This design was run with modified .lib files in place of the original ASAP7 PDK's. Gate delays, capacitances and power were changed (see the excerpt below), so these are not the results of the original ASAP7. The PDK's .lef, .gds and wire RC files are unchanged.

$ cat config.mk
export PLATFORM = asap7
export DESIGN_NAME = e_in_ports_flat
export DESIGN_NICKNAME = d
export VERILOG_FILES = /design/src/rtl/e_in_ports_if.sv /design/src/rtl/e_in_ports.sv /design/src/flat_wrapper.sv
export SDC_FILE = /design/constraint.sdc
export NUM_CORES = 1
export LEC_CHECK = 0
export ABC_AREA = 1
export BUFFER_PORTS_ARGS = -buffer_cell BUFx4_ASAP7_75t_R
export CAP_MARGIN = 30
export CELL_PAD_IN_SITES_DETAIL_PLACEMENT = 1
export CELL_PAD_IN_SITES_GLOBAL_PLACEMENT = 1
export CORE_UTILIZATION = 46
export CORNER = WC
export CTS_BUF_LIST = BUFx16f_ASAP7_75t_R
export DETAILED_ROUTE_END_ITERATION = 16
export PLACE_DENSITY = 0.88
export SLEW_MARGIN = 20
export SYNTH_ARGS = -nofsm -noshare
export SYNTH_HDL_FRONTEND = slang
export SYNTH_HIERARCHICAL = 1
export SYNTH_MINIMUM_KEEP_SIZE = 0
export SYNTH_SLANG_ARGS = --single-unit
export WC_NLDM_LIB_FILES = /design/modified/asap7sc7p5t_AO_RVT_SS_nldm_211120.lib /design/modified/asap7sc7p5t_INVBUF_RVT_SS_nldm_220122.lib /design/modified/asap7sc7p5t_OA_RVT_SS_nldm_211120.lib /design/modified/asap7sc7p5t_SIMPLE_RVT_SS_nldm_211120.lib /design/modified/asap7sc7p5t_SEQ_RVT_SS_nldm_220123.lib
$ cat constraint.sdc
# times in ps, capacitances in fF
create_clock -name clk -period 250 [get_ports clk]
set_input_delay 50 -clock clk [delete_from_list [all_inputs] [get_ports clk]]
set_output_delay 50 -clock clk [all_outputs]
set_load 1 [all_outputs]
$ cat src/rtl/e_in_ports_if.sv
// Bus bundle for the E/S input ports: device strobe/ack/data lines plus the CPU
// read side (id_in/rd/data_in/ready/ovf/irq).
interface e_in_ports_if #(parameter int WIDTH = 8);
  logic [WIDTH-1:0] in1, in2, in3, in4;
  logic             stb1, stb2, stb3, stb4;
  logic             ack1, ack2, ack3, ack4;
  logic [1:0]       id_in;
  logic             rd;
  logic [WIDTH-1:0] data_in;
  logic [3:0]       ready;
  logic [3:0]       ovf;
  logic             irq;

  modport master (
    output in1, in2, in3, in4, stb1, stb2, stb3, stb4, id_in, rd,
    input  ack1, ack2, ack3, ack4, data_in, ready, ovf, irq
  );
  modport slave (
    input  in1, in2, in3, in4, stb1, stb2, stb3, stb4, id_in, rd,
    output ack1, ack2, ack3, ack4, data_in, ready, ovf, irq
  );
endinterface

$ cat src/rtl/e_in_ports.sv
// Four-port strobe/ack byte input block with per-port sync, capture FSM and status.
// Optional macro E_S_IRQ_EN: registered irq = |ready; otherwise irq is tied low.
module e_in_port_lane #(
  parameter int WIDTH       = 8,
  parameter int SYNC_STAGES = 2
) (
  input  logic             clk,
  input  logic             reset,
  input  logic             stb,
  input  logic [WIDTH-1:0] din,
  input  logic             rd_sel,
  output logic [WIDTH-1:0] hold,
  output logic             ready,
  output logic             ovf,
  output logic             ack
);
  typedef enum logic [1:0] {IDLE, FULL, DRAIN} st_t;
  st_t st, nxt;

  logic [SYNC_STAGES-1:0] sync;
  logic prev, s_stb, cap;

  assign s_stb = sync[SYNC_STAGES-1];
  assign cap   = s_stb & ~prev;

  always_ff @(posedge clk or posedge reset) begin
    if (reset) begin
      sync <= '0;
      prev <= 1'b0;
      st   <= IDLE;
    end else begin
      sync <= {sync[SYNC_STAGES-2:0], stb};
      prev <= s_stb;
      st   <= nxt;
    end
  end

  always_comb begin
    nxt = st;
    case (st)
      IDLE:    if (cap) nxt = FULL;
      FULL:    if (rd_sel) nxt = s_stb ? DRAIN : IDLE;
      DRAIN:   if (!s_stb) nxt = IDLE;
      default: nxt = IDLE;
    endcase
  end

  always_comb begin
    ready = (st == FULL);
    ack   = (st != IDLE);
  end

  // A strobe arriving while FULL is dropped and flagged; the read clears the flag.
  always_ff @(posedge clk or posedge reset) begin
    if (reset) begin
      hold <= '0;
      ovf  <= 1'b0;
    end else begin
      if (st == IDLE && cap) hold <= din;
      if (st == FULL) begin
        if (rd_sel)   ovf <= 1'b0;
        else if (cap) ovf <= 1'b1;
      end
    end
  end
endmodule

module e_in_ports #(
  parameter int WIDTH       = 8,
  parameter int SYNC_STAGES = 2
) (
  input logic          clk,
  input logic          reset,
  e_in_ports_if.slave  bus
);
  localparam int NUM_LANES = 4;

  logic [NUM_LANES-1:0][WIDTH-1:0] din, hold;
  logic [NUM_LANES-1:0]            stb, ack, rdy, ovf;

  assign din = {bus.in4, bus.in3, bus.in2, bus.in1};
  assign stb = {bus.stb4, bus.stb3, bus.stb2, bus.stb1};

  for (genvar i = 0; i < NUM_LANES; i++) begin : g_lane
    e_in_port_lane #(.WIDTH(WIDTH), .SYNC_STAGES(SYNC_STAGES)) u_lane (
      .clk    (clk),
      .reset  (reset),
      .stb    (stb[i]),
      .din    (din[i]),
      .rd_sel (bus.rd && (bus.id_in == 2'(i))),
      .hold   (hold[i]),
      .ready  (rdy[i]),
      .ovf    (ovf[i]),
      .ack    (ack[i])
    );
  end

  assign bus.data_in = hold[bus.id_in];
  assign bus.ready   = rdy;
  assign bus.ovf     = ovf;
  assign bus.ack1    = ack[0];
  assign bus.ack2    = ack[1];
  assign bus.ack3    = ack[2];
  assign bus.ack4    = ack[3];

`ifdef E_S_IRQ_EN
  logic irq_q;
  always_ff @(posedge clk or posedge reset) begin
    if (reset) irq_q <= 1'b0;
    else       irq_q <= |rdy;
  end
  assign bus.irq = irq_q;
`else
  assign bus.irq = 1'b0;
`endif
endmodule

$ cat src/flat_wrapper.sv
// flat-port wrapper written by rule: the top's interface ports become plain ports
module e_in_ports_flat 
#(
  parameter int WIDTH       = 8,
  parameter int SYNC_STAGES = 2
)
  (clk, reset, bus_in1, bus_in2, bus_in3, bus_in4, bus_stb1, bus_stb2, bus_stb3, bus_stb4, bus_id_in, bus_rd, bus_ack1, bus_ack2, bus_ack3, bus_ack4, bus_data_in, bus_ready, bus_ovf, bus_irq);
  e_in_ports_if #(.WIDTH(WIDTH)) bus_i ();
  input logic clk;
  input logic reset;
  input wire logic [$bits(bus_i.in1)-1:0] bus_in1;
  input wire logic [$bits(bus_i.in2)-1:0] bus_in2;
  input wire logic [$bits(bus_i.in3)-1:0] bus_in3;
  input wire logic [$bits(bus_i.in4)-1:0] bus_in4;
  input wire logic [$bits(bus_i.stb1)-1:0] bus_stb1;
  input wire logic [$bits(bus_i.stb2)-1:0] bus_stb2;
  input wire logic [$bits(bus_i.stb3)-1:0] bus_stb3;
  input wire logic [$bits(bus_i.stb4)-1:0] bus_stb4;
  input wire logic [$bits(bus_i.id_in)-1:0] bus_id_in;
  input wire logic [$bits(bus_i.rd)-1:0] bus_rd;
  output wire logic [$bits(bus_i.ack1)-1:0] bus_ack1;
  output wire logic [$bits(bus_i.ack2)-1:0] bus_ack2;
  output wire logic [$bits(bus_i.ack3)-1:0] bus_ack3;
  output wire logic [$bits(bus_i.ack4)-1:0] bus_ack4;
  output wire logic [$bits(bus_i.data_in)-1:0] bus_data_in;
  output wire logic [$bits(bus_i.ready)-1:0] bus_ready;
  output wire logic [$bits(bus_i.ovf)-1:0] bus_ovf;
  output wire logic [$bits(bus_i.irq)-1:0] bus_irq;
  assign bus_i.in1 = bus_in1;
  assign bus_i.in2 = bus_in2;
  assign bus_i.in3 = bus_in3;
  assign bus_i.in4 = bus_in4;
  assign bus_i.stb1 = bus_stb1;
  assign bus_i.stb2 = bus_stb2;
  assign bus_i.stb3 = bus_stb3;
  assign bus_i.stb4 = bus_stb4;
  assign bus_i.id_in = bus_id_in;
  assign bus_i.rd = bus_rd;
  assign bus_ack1 = bus_i.ack1;
  assign bus_ack2 = bus_i.ack2;
  assign bus_ack3 = bus_i.ack3;
  assign bus_ack4 = bus_i.ack4;
  assign bus_data_in = bus_i.data_in;
  assign bus_ready = bus_i.ready;
  assign bus_ovf = bus_i.ovf;
  assign bus_irq = bus_i.irq;
  e_in_ports #(.WIDTH(WIDTH), .SYNC_STAGES(SYNC_STAGES)) u_core (.clk(clk), .reset(reset), .bus(bus_i));
endmodule
$ cat asap7_excerpts/config.mk
# From asap7/config.mk (excerpt)
# A value set with ?= is a default, which the design's own settings replace.
export DONT_USE_CELLS          = *x1p*_ASAP7* *xp*_ASAP7*
export DONT_USE_CELLS          += SDF* ICG*
export IO_PLACER_H             ?= M4
export IO_PLACER_V             ?= M5
export MIN_ROUTING_LAYER       ?= M2
export MIN_CLK_ROUTING_LAYER   ?= M4
export MAX_ROUTING_LAYER       ?= M7
$ cat asap7_excerpts/tech.lef
# From asap7/lef/asap7_tech_1x_201209.lef (excerpt)
LAYER M2
  TYPE ROUTING ;
  DIRECTION HORIZONTAL ;
  WIDTH 0.018 ;
  PITCH 0.045 0.036 ;
END M2
LAYER M3
  TYPE ROUTING ;
  DIRECTION VERTICAL ;
  PITCH 0.036 ;
  WIDTH 0.018 ;
END M3
LAYER M4
  TYPE ROUTING ;
  DIRECTION HORIZONTAL ;
  PITCH 0.048 ;
  WIDTH 0.024 ;
END M4
LAYER M5
  TYPE ROUTING ;
  DIRECTION VERTICAL ;
  PITCH 0.048 ;
  WIDTH 0.024 ;
END M5
LAYER M6
  TYPE ROUTING ;
  DIRECTION HORIZONTAL ;
  PITCH 0.064 ;
  WIDTH 0.032 ;
END M6
LAYER M7
  TYPE ROUTING ;
  DIRECTION VERTICAL ;
  PITCH 0.064 ;
  WIDTH 0.032 ;
  TYPE ROUTING ;
  DIRECTION VERTICAL ;
END M7
# From asap7/lef/asap7sc7p5t_28_R_1x_220121a.lef (excerpt)
SITE asap7sc7p5t
  CLASS CORE ;
  SIZE 0.054 BY 0.270 ;
END asap7sc7p5t
$ cat asap7_excerpts/setRC.tcl
# From asap7/setRC.tcl (excerpt)
# kohm/um and fF/um, for estimates until the routed wires are extracted.
set_layer_rc -layer M2 -resistance 4.62311E-02 -capacitance 1.84542E-01
set_layer_rc -layer M3 -resistance 3.63251E-02 -capacitance 1.53955E-01
set_layer_rc -layer M4 -resistance 2.03083E-02 -capacitance 1.89434E-01
set_layer_rc -layer M5 -resistance 1.93005E-02 -capacitance 1.71593E-01
set_layer_rc -layer M6 -resistance 1.18619E-02 -capacitance 1.76146E-01
set_layer_rc -layer M7 -resistance 1.25311E-02 -capacitance 1.47030E-01
set_wire_rc -signal -resistance 3.23151E-02 -capacitance 1.73323E-01
set_wire_rc -clock -resistance 5.13971E-02 -capacitance 1.44549E-01
$ cat asap7_excerpts/modified/cells.lib
/* Modified .lib (not the original ASAP7 values) */
/* Excerpt of the modified library that the flow read. It holds, for a selection of cell families,
   the type with the most instances after synthesis of run 1. Some cells of the worst setup path
   after synthesis of run 1 are included. Delay tables are given for some arcs of that path, cut to
   the rows and columns near its slews and loads. The other tables are samples, cut to their first
   index points. Units and nominal conditions, the same in each file, are given once. Everything
   else is left out. */
/* /design/modified/asap7sc7p5t_AO_RVT_SS_nldm_211120.lib (modified) */
library (asap7sc7p5t_AO_RVT_SS_nldm_211120) {
  delay_model : table_lookup;
  capacitive_load_unit (1,ff);
  leakage_power_unit : "1pW";
  time_unit : "1ps";
  voltage_unit : "1V";
  input_threshold_pct_fall : 50;
  input_threshold_pct_rise : 50;
  nom_voltage : 0.63;
  output_threshold_pct_fall : 50;
  output_threshold_pct_rise : 50;
  slew_lower_threshold_pct_fall : 10;
  slew_lower_threshold_pct_rise : 10;
  slew_upper_threshold_pct_fall : 90;
  slew_upper_threshold_pct_rise : 90;
  lu_table_template (delay_template_7x7_x1) {
    variable_1 : input_net_transition;
    variable_2 : total_output_net_capacitance;
  }
  power_lut_template (power_template_7x7_x1) {
    variable_1 : input_transition_time;
    variable_2 : total_output_net_capacitance;
  }
  cell (AOI21x1_ASAP7_75t_R) {
    area : 0.11664;
    leakage_power () {
      value : 3291.96;
    }
    pin (Y) {
      direction : output;
      function : "(!A1 * !B) + (!A2 * !B)";
      max_capacitance : 23.04;
      timing () {
        related_pin : "A2";
        timing_sense : negative_unate;
        timing_type : combinational;
        cell_fall (delay_template_7x7_x1) {
          index_1 ("5, 10, 20, 40");
          index_2 ("0.36, 0.72");
          values ( \
            "5.87026, 6.9113", \
            "6.72902, 7.77811", \
            "8.22925, 9.41254", \
            "10.5347, 11.9293" \
          );
        }
      }
      internal_power () {
        related_pin : "B";
        when : "(!A1 * !A2)";
        rise_power (power_template_7x7_x1) {
          index_1 ("5, 10, 20");
          index_2 ("0.36, 0.72, 1.44");
          values ( \
            "0.268874, 0.272166, 0.275369", \
            "0.26424, 0.265986, 0.270518", \
            "0.258892, 0.260611, 0.262613" \
          );
        }
      }
    }
    pin (A1) {
      direction : input;
      capacitance : 1.06033;
    }
    pin (A2) {
      direction : input;
      capacitance : 0.911913;
    }
    pin (B) {
      direction : input;
      capacitance : 1.09834;
    }
  }
}
/* /design/modified/asap7sc7p5t_INVBUF_RVT_SS_nldm_220122.lib (modified) */
library (asap7sc7p5t_INVBUF_RVT_SS_nldm_211120) {
  lu_table_template (delay_template_7x7_x1) {
    variable_1 : input_net_transition;
    variable_2 : total_output_net_capacitance;
  }
  cell (BUFx12f_ASAP7_75t_R) {
    area : 0.26244;
    pin (Y) {
      direction : output;
      function : "A";
      max_capacitance : 368.64;
      timing () {
        related_pin : "A";
        timing_sense : positive_unate;
        timing_type : combinational;
        cell_fall (delay_template_7x7_x1) {
          index_1 ("10, 20");
          index_2 ("5.76, 11.52");
          values ( \
            "27.2835, 30.9968", \
            "31.0935, 34.8179" \
          );
        }
      }
    }
    pin (A) {
      direction : input;
      capacitance : 2.17579;
    }
  }
  cell (BUFx6f_ASAP7_75t_R) {
    area : 0.1458;
    leakage_power () {
      value : 7411.6;
    }
    pin (Y) {
      direction : output;
      function : "A";
      max_capacitance : 184.32;
    }
    pin (A) {
      direction : input;
      capacitance : 1.11924;
    }
  }
  cell (INVx1_ASAP7_75t_R) {
    area : 0.04374;
    leakage_power () {
      value : 657.657;
    }
    pin (Y) {
      direction : output;
      function : "!A";
      max_capacitance : 46.08;
    }
    pin (A) {
      direction : input;
      capacitance : 0.572978;
    }
  }
  cell (INVx8_ASAP7_75t_R) {
    area : 0.1458;
    pin (Y) {
      direction : output;
      function : "!A";
      max_capacitance : 368.64;
      timing () {
        related_pin : "A";
        timing_sense : negative_unate;
        timing_type : combinational;
        cell_fall (delay_template_7x7_x1) {
          index_1 ("10, 20, 40");
          index_2 ("5.76, 11.52");
          values ( \
            "6.46028, 8.8106", \
            "8.56621, 11.2892", \
            "11.4826, 15.3389" \
          );
        }
      }
    }
    pin (A) {
      direction : input;
      capacitance : 4.23115;
    }
  }
}
/* /design/modified/asap7sc7p5t_SIMPLE_RVT_SS_nldm_211120.lib (modified) */
library (asap7sc7p5t_SIMPLE_RVT_SS_nldm_211120) {
  lu_table_template (delay_template_7x7_x1) {
    variable_1 : input_net_transition;
    variable_2 : total_output_net_capacitance;
  }
  power_lut_template (power_template_7x7_x1) {
    variable_1 : input_transition_time;
    variable_2 : total_output_net_capacitance;
  }
  cell (AND3x1_ASAP7_75t_R) {
    area : 0.08748;
    leakage_power () {
      value : 1583.19;
    }
    pin (Y) {
      direction : output;
      function : "(A * B * C)";
      max_capacitance : 46.08;
      timing () {
        related_pin : "A";
        timing_sense : positive_unate;
        timing_type : combinational;
        cell_rise (delay_template_7x7_x1) {
          index_1 ("5, 10, 20");
          index_2 ("0.72, 1.44");
          values ( \
            "19.0942, 22.5677", \
            "19.8149, 23.2679", \
            "21.467, 24.9302" \
          );
        }
      }
    }
    pin (A) {
      direction : input;
      capacitance : 0.449908;
    }
    pin (B) {
      direction : input;
      capacitance : 0.419129;
    }
    pin (C) {
      direction : input;
      capacitance : 0.418481;
    }
  }
  cell (NAND2x1_ASAP7_75t_R) {
    area : 0.08748;
    leakage_power () {
      value : 1366.67;
    }
    pin (Y) {
      direction : output;
      function : "(!A) + (!B)";
      max_capacitance : 46.08;
      timing () {
        related_pin : "B";
        timing_sense : negative_unate;
        timing_type : combinational;
        cell_rise (delay_template_7x7_x1) {
          index_1 ("10, 20");
          index_2 ("0.72, 1.44");
          values ( \
            "11.3085, 15.3198", \
            "14.2139, 18.079" \
          );
        }
      }
    }
    pin (A) {
      direction : input;
      capacitance : 0.749168;
    }
    pin (B) {
      direction : input;
      capacitance : 0.7488;
    }
  }
  cell (NOR2x2_ASAP7_75t_R) {
    area : 0.1458;
    leakage_power () {
      value : 3300.17;
    }
    pin (Y) {
      direction : output;
      function : "(!A * !B)";
      max_capacitance : 92.16;
      timing () {
        related_pin : "A";
        timing_sense : negative_unate;
        timing_type : combinational;
        cell_rise (delay_template_7x7_x1) {
          index_1 ("5, 10");
          index_2 ("1.44, 2.88");
          values ( \
            "11.05, 14.7883", \
            "12.3346, 16.0989" \
          );
        }
      }
      internal_power () {
        related_pin : "B";
        rise_power (power_template_7x7_x1) {
          index_1 ("5, 10");
          index_2 ("1.44, 2.88, 5.76");
          values ( \
            "0.434411, 0.440417, 0.444522", \
            "0.426836, 0.435224, 0.441856" \
          );
        }
      }
    }
    pin (A) {
      direction : input;
      capacitance : 1.32139;
    }
    pin (B) {
      direction : input;
      capacitance : 1.40687;
    }
  }
  cell (OR2x2_ASAP7_75t_R) {
    area : 0.08748;
    leakage_power () {
      value : 2287.33;
    }
    pin (Y) {
      direction : output;
      function : "(A) + (B)";
      max_capacitance : 92.16;
      timing () {
        related_pin : "B";
        timing_sense : positive_unate;
        timing_type : combinational;
        cell_fall (delay_template_7x7_x1) {
          index_1 ("10, 20, 40");
          index_2 ("1.44, 2.88");
          values ( \
            "21.9427, 25.1282", \
            "23.6649, 26.8578", \
            "27.4721, 30.6398" \
          );
        }
      }
    }
    pin (A) {
      direction : input;
      capacitance : 0.345315;
    }
    pin (B) {
      direction : input;
      capacitance : 0.355379;
    }
  }
  cell (TIEHIx1_ASAP7_75t_R) {
    area : 0.04374;
    leakage_power () {
      value : 1.36551;
    }
    pin (H) {
      direction : output;
      function : "1";
    }
  }
}
/* /design/modified/asap7sc7p5t_SEQ_RVT_SS_nldm_220123.lib (modified) */
library (asap7sc7p5t_SEQ_RVT_SS_nldm_220123) {
  lu_table_template (delay_template_7x7) {
    variable_1 : input_net_transition;
    variable_2 : total_output_net_capacitance;
  }
  power_lut_template (passive_power_template_7x1) {
    variable_1 : input_transition_time;
  }
  cell (DFFASRHQNx1_ASAP7_75t_R) {
    area : 0.37908;
    leakage_power () {
      value : 4524.96;
    }
    pin (QN) {
      direction : output;
      function : "IQN";
      max_capacitance : 46.08;
      timing () {
        related_pin : "CLK";
        timing_sense : non_unate;
        timing_type : rising_edge;
        cell_rise (delay_template_7x7) {
          index_1 ("5, 10");
          index_2 ("0.72, 1.44");
          values ( \
            "48.2631, 53.4668", \
            "49.442, 54.6551" \
          );
        }
      }
    }
    pin (CLK) {
      direction : input;
      capacitance : 0.416623;
      internal_power () {
        when : "(!D * !RESETN * !SETN * !QN)";
        rise_power (passive_power_template_7x1) {
          index_1 ("5, 10");
          values ( \
            "0.267458, 0.265477" \
          );
        }
      }
    }
    pin (D) {
      direction : input;
      capacitance : 0.506699;
    }
    pin (RESETN) {
      direction : input;
      capacitance : 0.675864;
    }
    pin (SETN) {
      direction : input;
      capacitance : 0.985354;
    }
    ff (IQN,IQNN) {
      clear : "!SETN";
      clocked_on : "CLK";
      next_state : "!D";
      preset : "!RESETN";
    }
  }
}
Results with the modified .lib:
[The excerpt's cells in the synthesized netlist of run 1]
Cells by type
  INVx1: number 97, area of all instances 4.243 um^2
  DFFASRHQNx1: number 56, area of all instances 21.228 um^2
  AOI21x1: number 52, area of all instances 6.065 um^2
  AND3x1: number 44, area of all instances 3.849 um^2
  NOR2x2: number 36, area of all instances 5.249 um^2
  NAND2x1: number 32, area of all instances 2.799 um^2
  BUFx6f: number 12, area of all instances 1.750 um^2
  OR2x2: number 8, area of all instances 0.700 um^2
  BUFx12f: number 7, area of all instances 1.837 um^2
  TIEHIx1: number 4, area of all instances 0.175 um^2
  INVx8: number 1, area of all instances 0.146 um^2
  other types (8): number 27, area of all instances 2.872 um^2
  all cells: number 376, area of all instances 50.913 um^2

[Worst setup path after synthesis of run 1, arc by arc]
Ideal clock, no wire load.
Start of the path
  path kind: input to output
  input arrival: 50.0 ps
Arcs
  BUFx12f: pins A to Y, edges rise to rise, slew at the input 0.0 ps, fanout 10, load 12.40 fF, cell delay 25.1 ps, arrival at the output 75.1 ps
  INVx8: pins A to Y, edges rise to fall, slew at the input 23.7 ps, fanout 9, load 8.17 fF, cell delay 10.3 ps, arrival at the output 85.5 ps
  BUFx12f: pins A to Y, edges fall to fall, slew at the input 10.7 ps, fanout 10, load 6.85 fF, cell delay 28.3 ps, arrival at the output 113.7 ps
  NAND2x1: pins B to Y, edges fall to rise, slew at the input 14.7 ps, fanout 1, load 0.91 fF, cell delay 13.7 ps, arrival at the output 127.4 ps
  AOI21x1: pins A2 to Y, edges rise to fall, slew at the input 19.5 ps, fanout 1, load 0.35 fF, cell delay 8.1 ps, arrival at the output 135.6 ps
  OR2x2: pins B to Y, edges fall to fall, slew at the input 17.5 ps, fanout 1, load 1.12 fF, cell delay 22.5 ps, arrival at the output 158.1 ps
  BUFx6f: pins A to Y, edges fall to fall, slew at the input 9.8 ps, fanout 1, load 1.00 fF, cell delay 24.7 ps, arrival at the output 182.8 ps
End of the path
  arrival time: 182.8 ps
  data required time: 200.0 ps
  setup slack: 17.2 ps

Results with the modified .lib:
==> flow_summary.yaml, run 1 <==
placement:
  numPortBuffers: 60
  routabilityCongestion: 0.537
  place_area_sq_um: 57.9
  pre_cts_ws_ps: -32.5
  dp.final_hpwl_um: 735
clock_tree:
  h-tree-depth: 2
  cts_tree: "built"
  cts-root-buf: "BUFx16f"
  clk_latency_ps: 60
  holdBufCountCts: 0
  clockBufferDepth: 2
  cts_buffers: 5
  clk_pin_slew_ps: 19
  cts.sinks: 56
critical_path:
  cp.required_ps: 200
  critPathKind: "flip-flop to output port"
  crit_fanout: 2
  reg2reg_slack_ps: 24
  startpoint_type: "flip-flop"
  cp_slowest_cell: "DFFASRHQNx1"
  reg2reg_depth: 4
  cp_slowest_stage_delay_ps: 59
  critical_path_arrival_ps: 205
  end_kind: "output port"
  crit_path_cell_trace: "INVx2 -> NAND2x1 -> AOI21x1 -> OR2x2 -> BUFx6f"
  r2r_start: "u_core/g_lane[1].u_lane/st[0]$_DFFE_PP0P_"
  r2r_end: "u_core/g_lane[1].u_lane/hold[5]$_DFFE_PP0P_"
sta:
  setup_viol: 5
  worst_slack_ps: -4.79
  rsz0062_at_grt: "yes"
  worst_slew_pin_slew_ps: 125
  slew_headroom_pct: 60.8
  hold_viol: 0
  max_freq_mhz: 3920
  fin_crit_ps: 255
  finalMaxSlewViolations: 0
  fin_skew_ps: 2.42
  whs_ps: 11.3
  fin_crit_sh_pct: 102
routing:
  wl_per_cell_um: 1.71
  firstDrtPassIters: 4
  dr_total_vias: 3401
  ant_nets: 0
  finalWirelength_um: 1000
  drt_iter0_drc: 132
  avgViaCountPerCell: 5.78
  drc: 0
power:
  switching_share_pct: 29.1
  p_switching_mw: 0.389
  power_mw: 1.34
  power_frac_comb_pct: 48.9
  sequentialPowerShare_pct: 33.2
  clockPowerShare_pct: 17.9
  irDropWorstVdd_mv: 10.1
  p_int_mw: 0.948
  power_density_nw_per_um2: 20800
  leakage_nw: 757
floorplanning:
  start_util_pct: 47.4
  ioPinCount: 62
  num_rows: 38
  core_sq_um: 107
  die_h_um: 12.5
  die_x_um: 12.5
  die_area_sq_um: 157
synthesis:
  ys_seq_area_share_pct: 41.7
  ys_warn_count: 37
  synth_area_sq_um: 50.9
  netlist_instances: 376
  syn_area_per_cell_sq_um: 0.135
  ys_seq_elements: 56
  ys_types: 19
final_layout:
  fin_nets: 553
  postLayoutCellArea_sq_um: 64.4
  mostFrequentLayoutCell: "INVx1"
  antenna_cells: 0
  final_cell_mix: "INVx1, DFFASRHQNx1, TIEHIx1"
  layout-drive-gt1-share_pct: 42.0
  area_growth_syn_to_layout_pct: 26.5
  final_util_pct: 59.9
grt:
  grt_use_total_pct: 8.29
  grt_start_max_net_pins: 20
  globalRouteOverflowTotal: 0
  grt_pass1_vias: 3428
  grt_pass1_wl_um: 1650
outcome:
  violations: "setup timing"
  status: "finished with violations"
worst_hold_path:
  min-delay-start: "bus_stb1"
  hold_path_end: "u_core/g_lane[0].u_lane/sync[0]$_DFF_PP0_"
  hp-class: "input pin to flip-flop"
  hold_depth: 1
job:
  cap_violations: 0
what timing repair did:
action | 4_1_cts | 5_1_grt
pin swaps | 17 | 7
resized for setup | 72 | 7
setup buffers | 29 | 8
setup endpoints to repair | 16 | 13
how the worst max path moves through the flow:
stage                                                           start              to  slack (ps)  depth (start not counted)
final                     u_core/g_lane[3].u_lane/hold[7]$_DFFE_PP0P_  bus_data_in[7]          -5                          5
after global routing      u_core/g_lane[3].u_lane/hold[7]$_DFFE_PP0P_  bus_data_in[7]         -10                          5
after CTS                 u_core/g_lane[3].u_lane/hold[7]$_DFFE_PP0P_  bus_data_in[7]          -2                          5
after detailed placement                                 bus_id_in[0]  bus_data_in[0]         -33                          6
after global placement                                   bus_id_in[0]  bus_data_in[0]         -31                          6
after floorplan                                          bus_id_in[0]  bus_data_in[0]          17                          7
power by group through the flow:
stage	Clock (mW)	Combinational, mW	Sequential, mW
2_1_floorplan	0	0.452	0.430
3_3_place_gp	0	0.506	0.433
3_5_place_dp	0	0.514	0.436
4_1_cts	0.241	0.629	0.443
5_1_grt	0.248	0.684	0.448
6_report	0.240	0.654	0.444
logic make-up (layout without fill, tap and decap cells):
group | after synthesis | after routing | share of synthesized area [%]
AND/OR/NAND/NOR | 132 | 132 | 27.7
buffers and inverters | 123 | 207 | 16.4
AO/OA/AOI/OAI | 60 | 60 | 13.7
flip-flops | 56 | 56 | 41.7
other | 5 | 57 | 0.430
state kept, by name, indices dropped and copies added (netlist names):
name / flops
u_core/g_lane.u_lane/prev: 4
u_core/g_lane.u_lane/ovf: 4
u_core/g_lane.u_lane/hold: 32
u_core/g_lane.u_lane/st: 8
u_core/g_lane.u_lane/sync: 8
final cells by class:
class                           count  area, sq um
Tap cell                           76         2.22
Clock inverter                      2       0.0875
Timing Repair Buffer               98         9.39
Sequential cell                    56         21.2
Clock buffer                        5         1.60
Fill cell                         796         43.1
Tie cell                           57         2.49
Inverter                          102         5.10
Multi-Input combinational cell    192         22.3
per-layer routing:
metal  wire length, um  vias to the layer above  global-route usage, %
M6                   0                        0                      0
M1                   -                     1321                      -
M7                   0                        -                      0
M2                 334                     1899                   17.1
M4                  74                       35                   2.58
M3                 574                      146                   19.0
M5                  21                        0                   1.27
Yosys cell counts (all sizes together):
cell	number	area share (%)
AO22	4	1.1
NOR2	40	11
TIEHI	4	0.34
AOI21	52	12
INV	102	9.1
AND3	44	7.6
NAND2	36	6.6
TIELO	1	0.086
BUF	21	7.3
DFFASRHQN	56	42
AO21	4	0.69
AND2	4	1.1
OR2	8	1.4
through the flow:
step | TNS (ps) | std cells
6_report | -8.33 | 588
5_1_grt | -54.2 | 588
4_1_cts | -1.76 | 580
3_5_place_dp | -244 | 544
3_3_place_gp | -228 | 544
2_1_floorplan | 0 | 428
worst max-delay path, delay by kind of cell, from the launching register on:
family	cells	cell delay (ps)
AOI/OAI and AO/OA	1	11
and+or+nand+nor	2	36
DFF	1	59
buffers and inverters	2	36
(Power assumes the default switching activity.)
==> run 2: changes to the inputs <==
--- a/config.mk
+++ b/config.mk
@@ -14,6 +14,7 @@
 export CORNER = WC
 export CTS_BUF_LIST = BUFx16f_ASAP7_75t_R
 export DETAILED_ROUTE_END_ITERATION = 16
+export HOLD_SLACK_MARGIN = 2.0
 export PLACE_DENSITY = 0.88
 export SLEW_MARGIN = 20
 export SYNTH_ARGS = -nofsm -noshare
==> constraint.sdc (replaced) <==
# times in ps, capacitances in fF
create_clock -name clk -period 250 [get_ports clk]
set_input_delay 25 -clock clk [delete_from_list [all_inputs] [get_ports clk]]
set_output_delay 25 -clock clk [all_outputs]
set_load 1 [all_outputs]
Results with the modified .lib:
==> flow_summary.yaml, run 2 (same netlist as run 1, synthesis figures left out) <==
critical_path:
  reg2reg_slack_ps: 78
  critical_path_arrival_ps: 220
  r2r_start: "u_core/g_lane[1].u_lane/sync[1]$_DFF_PP0_"
  cp_slowest_cell: "DFFASRHQNx1"
  critPathKind: "flip-flop to output port"
  end_kind: "output port"
  worst-path-stages: 5
  crit_path_cell_trace: "INVx1 -> NAND2x1 -> AOI21x1 -> OR2x2 -> BUFx4"
  reg2reg_depth: 3
  cp.required_ps: 225
  cp_slowest_stage_delay_ps: 51
  crit_fanout: 2
  startpoint_type: "flip-flop"
  crit_family: "buffers and inverters"
  crit_buf_inv: 2
  r2r_end: "u_core/g_lane[1].u_lane/hold[0]$_DFFE_PP0P_"
clock_tree:
  cts-root-buf: "BUFx16f"
  clk_pin_slew_ps: 19
  h-tree-depth: 2
  cts_tree: "built"
  cts.sinks: 56
  cts_setup_buffers: 0
  clk_latency_ps: 61
  clockBufferDepth: 2
  cts_buffers: 5
power:
  p_int_mw: 0.843
  power_density_nw_per_um2: 19700
  leakage_nw: 673
  power_frac_comb_pct: 43.3
  clockPowerShare_pct: 20.2
  switching_share_pct: 28.8
  sequentialPowerShare_pct: 36.5
  p_switching_mw: 0.340
  irDropWorstVdd_mv: 8.88
  power_mw: 1.18
routing:
  drt_iter0_drc: 108
  drc: 0
  ant_nets: 0
  firstDrtPassIters: 2
  wl_per_cell_um: 1.61
  dr_total_vias: 3141
  avgViaCountPerCell: 5.66
  finalWirelength_um: 895
sta:
  fin_crit_ps: 245
  worst_slew_pin_slew_ps: 121
  finalMaxSlewViolations: 0
  rsz0062_at_grt: "no"
  slew_headroom_pct: 62.2
  fin_crit_sh_pct: 97.8
  fin_skew_ps: 2.23
  hold_viol: 0
  setup_viol: 0
  whs_ps: 15.1
  finalSetupTns_ps: 0
  max_freq_mhz: 4090
worst_hold_path:
  hp-class: "input pin to flip-flop"
  min-delay-start: "bus_stb3"
  hold_path_end: "u_core/g_lane[2].u_lane/sync[0]$_DFF_PP0_"
  hold_depth: 2
final_layout:
  postLayoutCellArea_sq_um: 60.0
  largest_reg_flops: 32
  layout-drive-gt1-share_pct: 28.4
  fin_cells: 555
  antenna_cells: 0
  largest-register: "u_core/g_lane.u_lane/hold"
  final_cell_mix: "INVx1, BUFx4, DFFASRHQNx1, TIEHIx1, AOI21x1"
  fillCellCount: 799
  area_growth_syn_to_layout_pct: 17.8
  fin_nets: 520
  reg.largest.list: "u_core/g_lane.u_lane/hold x32, u_core/g_lane.u_lane/st x8, u_core/g_lane.u_lane/sync x8"
  mostFrequentLayoutCell: "INVx1"
outcome:
  status: "complete, no violations"
placement:
  numPortBuffers: 60
  dp.final_hpwl_um: 722
  routabilityCongestion: 0.535
  dp.cells: 544
  place_area_sq_um: 57.9
grt:
  grt_start_max_net_pins: 20
  grt_use_total_pct: 7.46
  grt_pass1_wl_um: 1500
  grt_pass1_vias: 3179
  globalRouteOverflowTotal: 0
floorplanning:
  ioPinCount: 62
  die_area_sq_um: 157
  die_x_um: 12.5
  die_h_um: 12.5
  start_util_pct: 47.4
  core_sq_um: 107
  num_rows: 38
job:
  cap_violations: 0
run 2: changes by cell type in the layout (fill, tap and decap cells not counted), sizes merged:
cell | previous run | this run
BUF | 103 | 70
run 2: final cells by class:
| cell class | count | area, sq um | share of cell area (%) |
|---|---|---|---|
| Tap cell | 76 | 2.22 | 3.69 |
| Sequential cell | 56 | 21.2 | 35.4 |
| Tie cell | 57 | 2.49 | 4.16 |
| Clock buffer | 5 | 1.60 | 2.67 |
| Inverter | 102 | 4.68 | 7.80 |
| Clock inverter | 2 | 0.0875 | 0.146 |
| Multi-Input combinational cell | 192 | 21.2 | 35.3 |
| Timing Repair Buffer | 65 | 6.50 | 10.8 |
run 2: worst max path at each step:
stage / slack, ps / startpoint / end
global route: 0.2 / u_core/g_lane[3].u_lane/hold[4]$_DFFE_PP0P_ / bus_data_in[4]
CTS: 2 / u_core/g_lane[3].u_lane/hold[3]$_DFFE_PP0P_ / bus_data_in[3]
detailed placement: 18 / bus_id_in[0] / bus_data_in[6]
global placement: 21 / bus_id_in[0] / bus_data_in[3]
finish: 5 / u_core/g_lane[3].u_lane/hold[2]$_DFFE_PP0P_ / bus_data_in[2]
floorplan: 67 / bus_id_in[0] / bus_data_in[0]
run 2: power groups by stage:
stage          sequential [mW]  clock, mW  combinational [mW]
2_1_floorplan            0.430          0               0.452
3_3_place_gp             0.433          0               0.508
3_5_place_dp             0.435          0               0.515
4_1_cts                  0.431      0.242               0.517
5_1_grt                  0.436      0.247               0.540
6_report                 0.432      0.240               0.513
run 2: metal layers:
layer	global-route usage, %	up-vias	routed length (um)
M1	-	1255	-
M2	16.6	1704	331
M3	15.1	144	448
M4	2.37	38	74
M5	2.56	0	40
M6	0	0	0
M7	0	-	0
run 2: worst register-to-register path, stage by stage (launching register included):
cell and delay (ps):
DFFASRHQNx1 65, NOR2x2 51, AOI21x1 24, NOR2x2 13
run 2: timing repair:
action | CTS | global route
hold buffers | 4 | 0
setup endpoints to repair | 0 | 4
resized for setup | 0 | 5
endpoints found under the hold margin | 4 | 0
run 2: metrics by stage:
stage          setup WS [ps]  util (%)
2_1_floorplan           67.2         -
3_3_place_gp            21.1      53.9
3_5_place_dp            18.4      53.9
4_1_cts                 1.58      55.7
5_1_grt                0.157      55.8
6_report                5.38      55.8
==> run 3: changes to the inputs <==
--- a/config.mk
+++ b/config.mk
@@ -10,12 +10,13 @@
 export CAP_MARGIN = 30
 export CELL_PAD_IN_SITES_DETAIL_PLACEMENT = 1
 export CELL_PAD_IN_SITES_GLOBAL_PLACEMENT = 1
-export CORE_UTILIZATION = 46
+export CORE_UTILIZATION = 49
 export CORNER = WC
 export CTS_BUF_LIST = BUFx16f_ASAP7_75t_R
 export DETAILED_ROUTE_END_ITERATION = 16
 export HOLD_SLACK_MARGIN = 2.0
-export PLACE_DENSITY = 0.88
+export PLACE_DENSITY_LB_ADDON = 0.1
+export REMOVE_ABC_BUFFERS = 1
 export SLEW_MARGIN = 20
 export SYNTH_ARGS = -nofsm -noshare
 export SYNTH_HDL_FRONTEND = slang
==> constraint.sdc (replaced) <==
# times in ps, capacitances in fF
create_clock -name clk -period 300 [get_ports clk]
set_input_delay 30 -clock clk [delete_from_list [all_inputs] [get_ports clk]]
set_output_delay 30 -clock clk [all_outputs]
set_load 1 [all_outputs]
Results with the modified .lib:
==> flow_summary.yaml, run 3 (same netlist as run 1, synthesis figures left out) <==
outcome:
  status: "complete, no violations"
power:
  p_switching_mw: 0.279
  switching_share_pct: 28.4
  p_int_mw: 0.702
  power_mw: 0.981
  clockPowerShare_pct: 20.4
  irDropWorstVdd_mv: 6.09
  leakage_nw: 671
  sequentialPowerShare_pct: 36.5
  power_frac_comb_pct: 43.2
  power_density_nw_per_um2: 16400
critical_path:
  critPathKind: "flip-flop to output port"
  critPathLaunch: "u_core/g_lane[1].u_lane/hold[7]$_DFFE_PP0P_"
  worst-path-stages: 5
  end_kind: "output port"
  crit_path_cell_trace: "INVx1 -> NAND2x1 -> AOI21x1 -> OR2x2 -> BUFx4"
  reg2reg_depth: 3
  crit_buf_inv: 2
  cp_slowest_stage_delay_ps: 53
  reg2reg_slack_ps: 124
  cp.required_ps: 270
  setup.worst_path.end: "bus_data_in[7]"
  crit_fanout: 2
  startpoint_type: "flip-flop"
  crit_family: "buffers and inverters"
  r2r_start: "u_core/g_lane[2].u_lane/sync[1]$_DFF_PP0_"
  r2r_end: "u_core/g_lane[2].u_lane/hold[7]$_DFFE_PP0P_"
  cp_slowest_cell: "DFFASRHQNx1"
  critical_path_arrival_ps: 218
sta:
  worst_slack_ps: 51.8
  hold_viol: 0
  setup_viol: 0
  worst_slew_pin_slew_ps: 125
  slew_headroom_pct: 60.9
  fin_crit_ps: 248
  max_freq_mhz: 4030
  fin_crit_sh_pct: 82.7
  fin_skew_ps: 3.65
  rsz0062_at_grt: "no"
  finalMaxSlewViolations: 0
  finalSetupTns_ps: 0
clock_tree:
  cts-root-buf: "BUFx16f"
  holdBufCountCts: 4
  cts.sinks: 56
  clk_latency_ps: 62
  post_cts_resized: 0
  cts_buffers: 5
  clockBufferDepth: 2
  clk_pin_slew_ps: 18
  cts_tree: "built"
  cts_setup_buffers: 0
  h-tree-depth: 2
grt:
  grt_pass1_vias: 3220
  grt_pass1_wl_um: 1460
  grt_start_max_net_pins: 20
  globalRouteOverflowTotal: 0
  grt_use_total_pct: 7.47
final_layout:
  postLayoutCellArea_sq_um: 59.8
  layout-drive-gt1-share_pct: 27.3
  largest-register: "u_core/g_lane.u_lane/hold"
  reg.largest.list: "u_core/g_lane.u_lane/hold x32, u_core/g_lane.u_lane/st x8, u_core/g_lane.u_lane/sync x8"
  area_growth_syn_to_layout_pct: 17.5
  mostFrequentLayoutCell: "INVx1"
  antenna_cells: 0
  final_util_pct: 59.0
  final_cell_mix: "INVx1, BUFx4, DFFASRHQNx1, TIEHIx1, AOI21x1"
  largest_reg_flops: 32
  fin_nets: 520
floorplanning:
  core_sq_um: 101
  die_h_um: 12.2
  ioPinCount: 62
  die_x_um: 12.2
  num_rows: 37
  start_util_pct: 50.2
  die_area_sq_um: 149
routing:
  firstDrtPassIters: 2
  drc: 0
  avgViaCountPerCell: 5.66
  dr_total_vias: 3137
  drt_iter0_drc: 103
  ant_nets: 0
  finalWirelength_um: 841
  wl_per_cell_um: 1.52
placement:
  pre_cts_ws_ps: 59.8
  numPortBuffers: 60
  routabilityCongestion: 0.508
  dp.final_hpwl_um: 682
  place_area_sq_um: 57.8
job:
  cap_violations: 0
worst_hold_path:
  hp-class: "input pin to flip-flop"
==> run 3: how the worst min path moves through the flow <==
stage,startpoint,end,slack [ps],cells past startpoint
after floorplan,bus_stb1,u_core/g_lane[0].u_lane/sync[0]$_DFF_PP0_,18,0
after global placement,u_core/g_lane[1].u_lane/sync[0]$_DFF_PP0_,u_core/g_lane[1].u_lane/sync[1]$_DFF_PP0_,41,1
after detailed placement,u_core/g_lane[3].u_lane/sync[0]$_DFF_PP0_,u_core/g_lane[3].u_lane/sync[1]$_DFF_PP0_,42,1
after CTS,bus_stb1,u_core/g_lane[0].u_lane/sync[0]$_DFF_PP0_,18,2
after global routing,bus_stb1,u_core/g_lane[0].u_lane/sync[0]$_DFF_PP0_,17,2
final,bus_stb2,u_core/g_lane[1].u_lane/sync[0]$_DFF_PP0_,19,2
==> run 3: cell type report <==
type                       instances  area (sq um)
clock buffer                       5          1.60
clock inverter                     3         0.131
fill                             780          41.6
inverter                         102          4.62
multi-input combinational        192          21.1
sequential                        56          21.2
tap                               74          2.16
tie                               57          2.49
timing repair buffer              65          6.49
==> run 3: per-stage QoR <==
| step | hold slack [ps] | cells |
|---|---|---|
| 3_3_place_gp | 41.4 | 542 |
| 5_1_grt | 16.6 | 554 |
| 2_1_floorplan | 17.9 | 407 |
| 4_1_cts | 17.5 | 554 |
| 3_5_place_dp | 42.1 | 542 |
| 6_report | 19.1 | 554 |
==> run 3: power by group through the flow <==
stage	sequential, mW	clock, mW	combinational (mW)
final	0.358	0.200	0.423
after global routing	0.362	0.208	0.447
after CTS	0.359	0.203	0.429
after detailed placement	0.362	0	0.427
after global placement	0.361	0	0.422
after floorplan	0.359	0	0.312
==> run 3: layer usage <==
layer  global-route usage [%]  wire, um
M7                          0         0
M5                       2.43        36
M2                       16.0       315
M3                       15.5       431
M6                          0         0
M4                       2.57        58
==> run 3: worst register-to-register path, stage delays in order, from the launching register on <==
cell	delay [ps]
DFFASRHQNx1	65
NOR2x2	52
AND3x1	41
NOR2x2	11
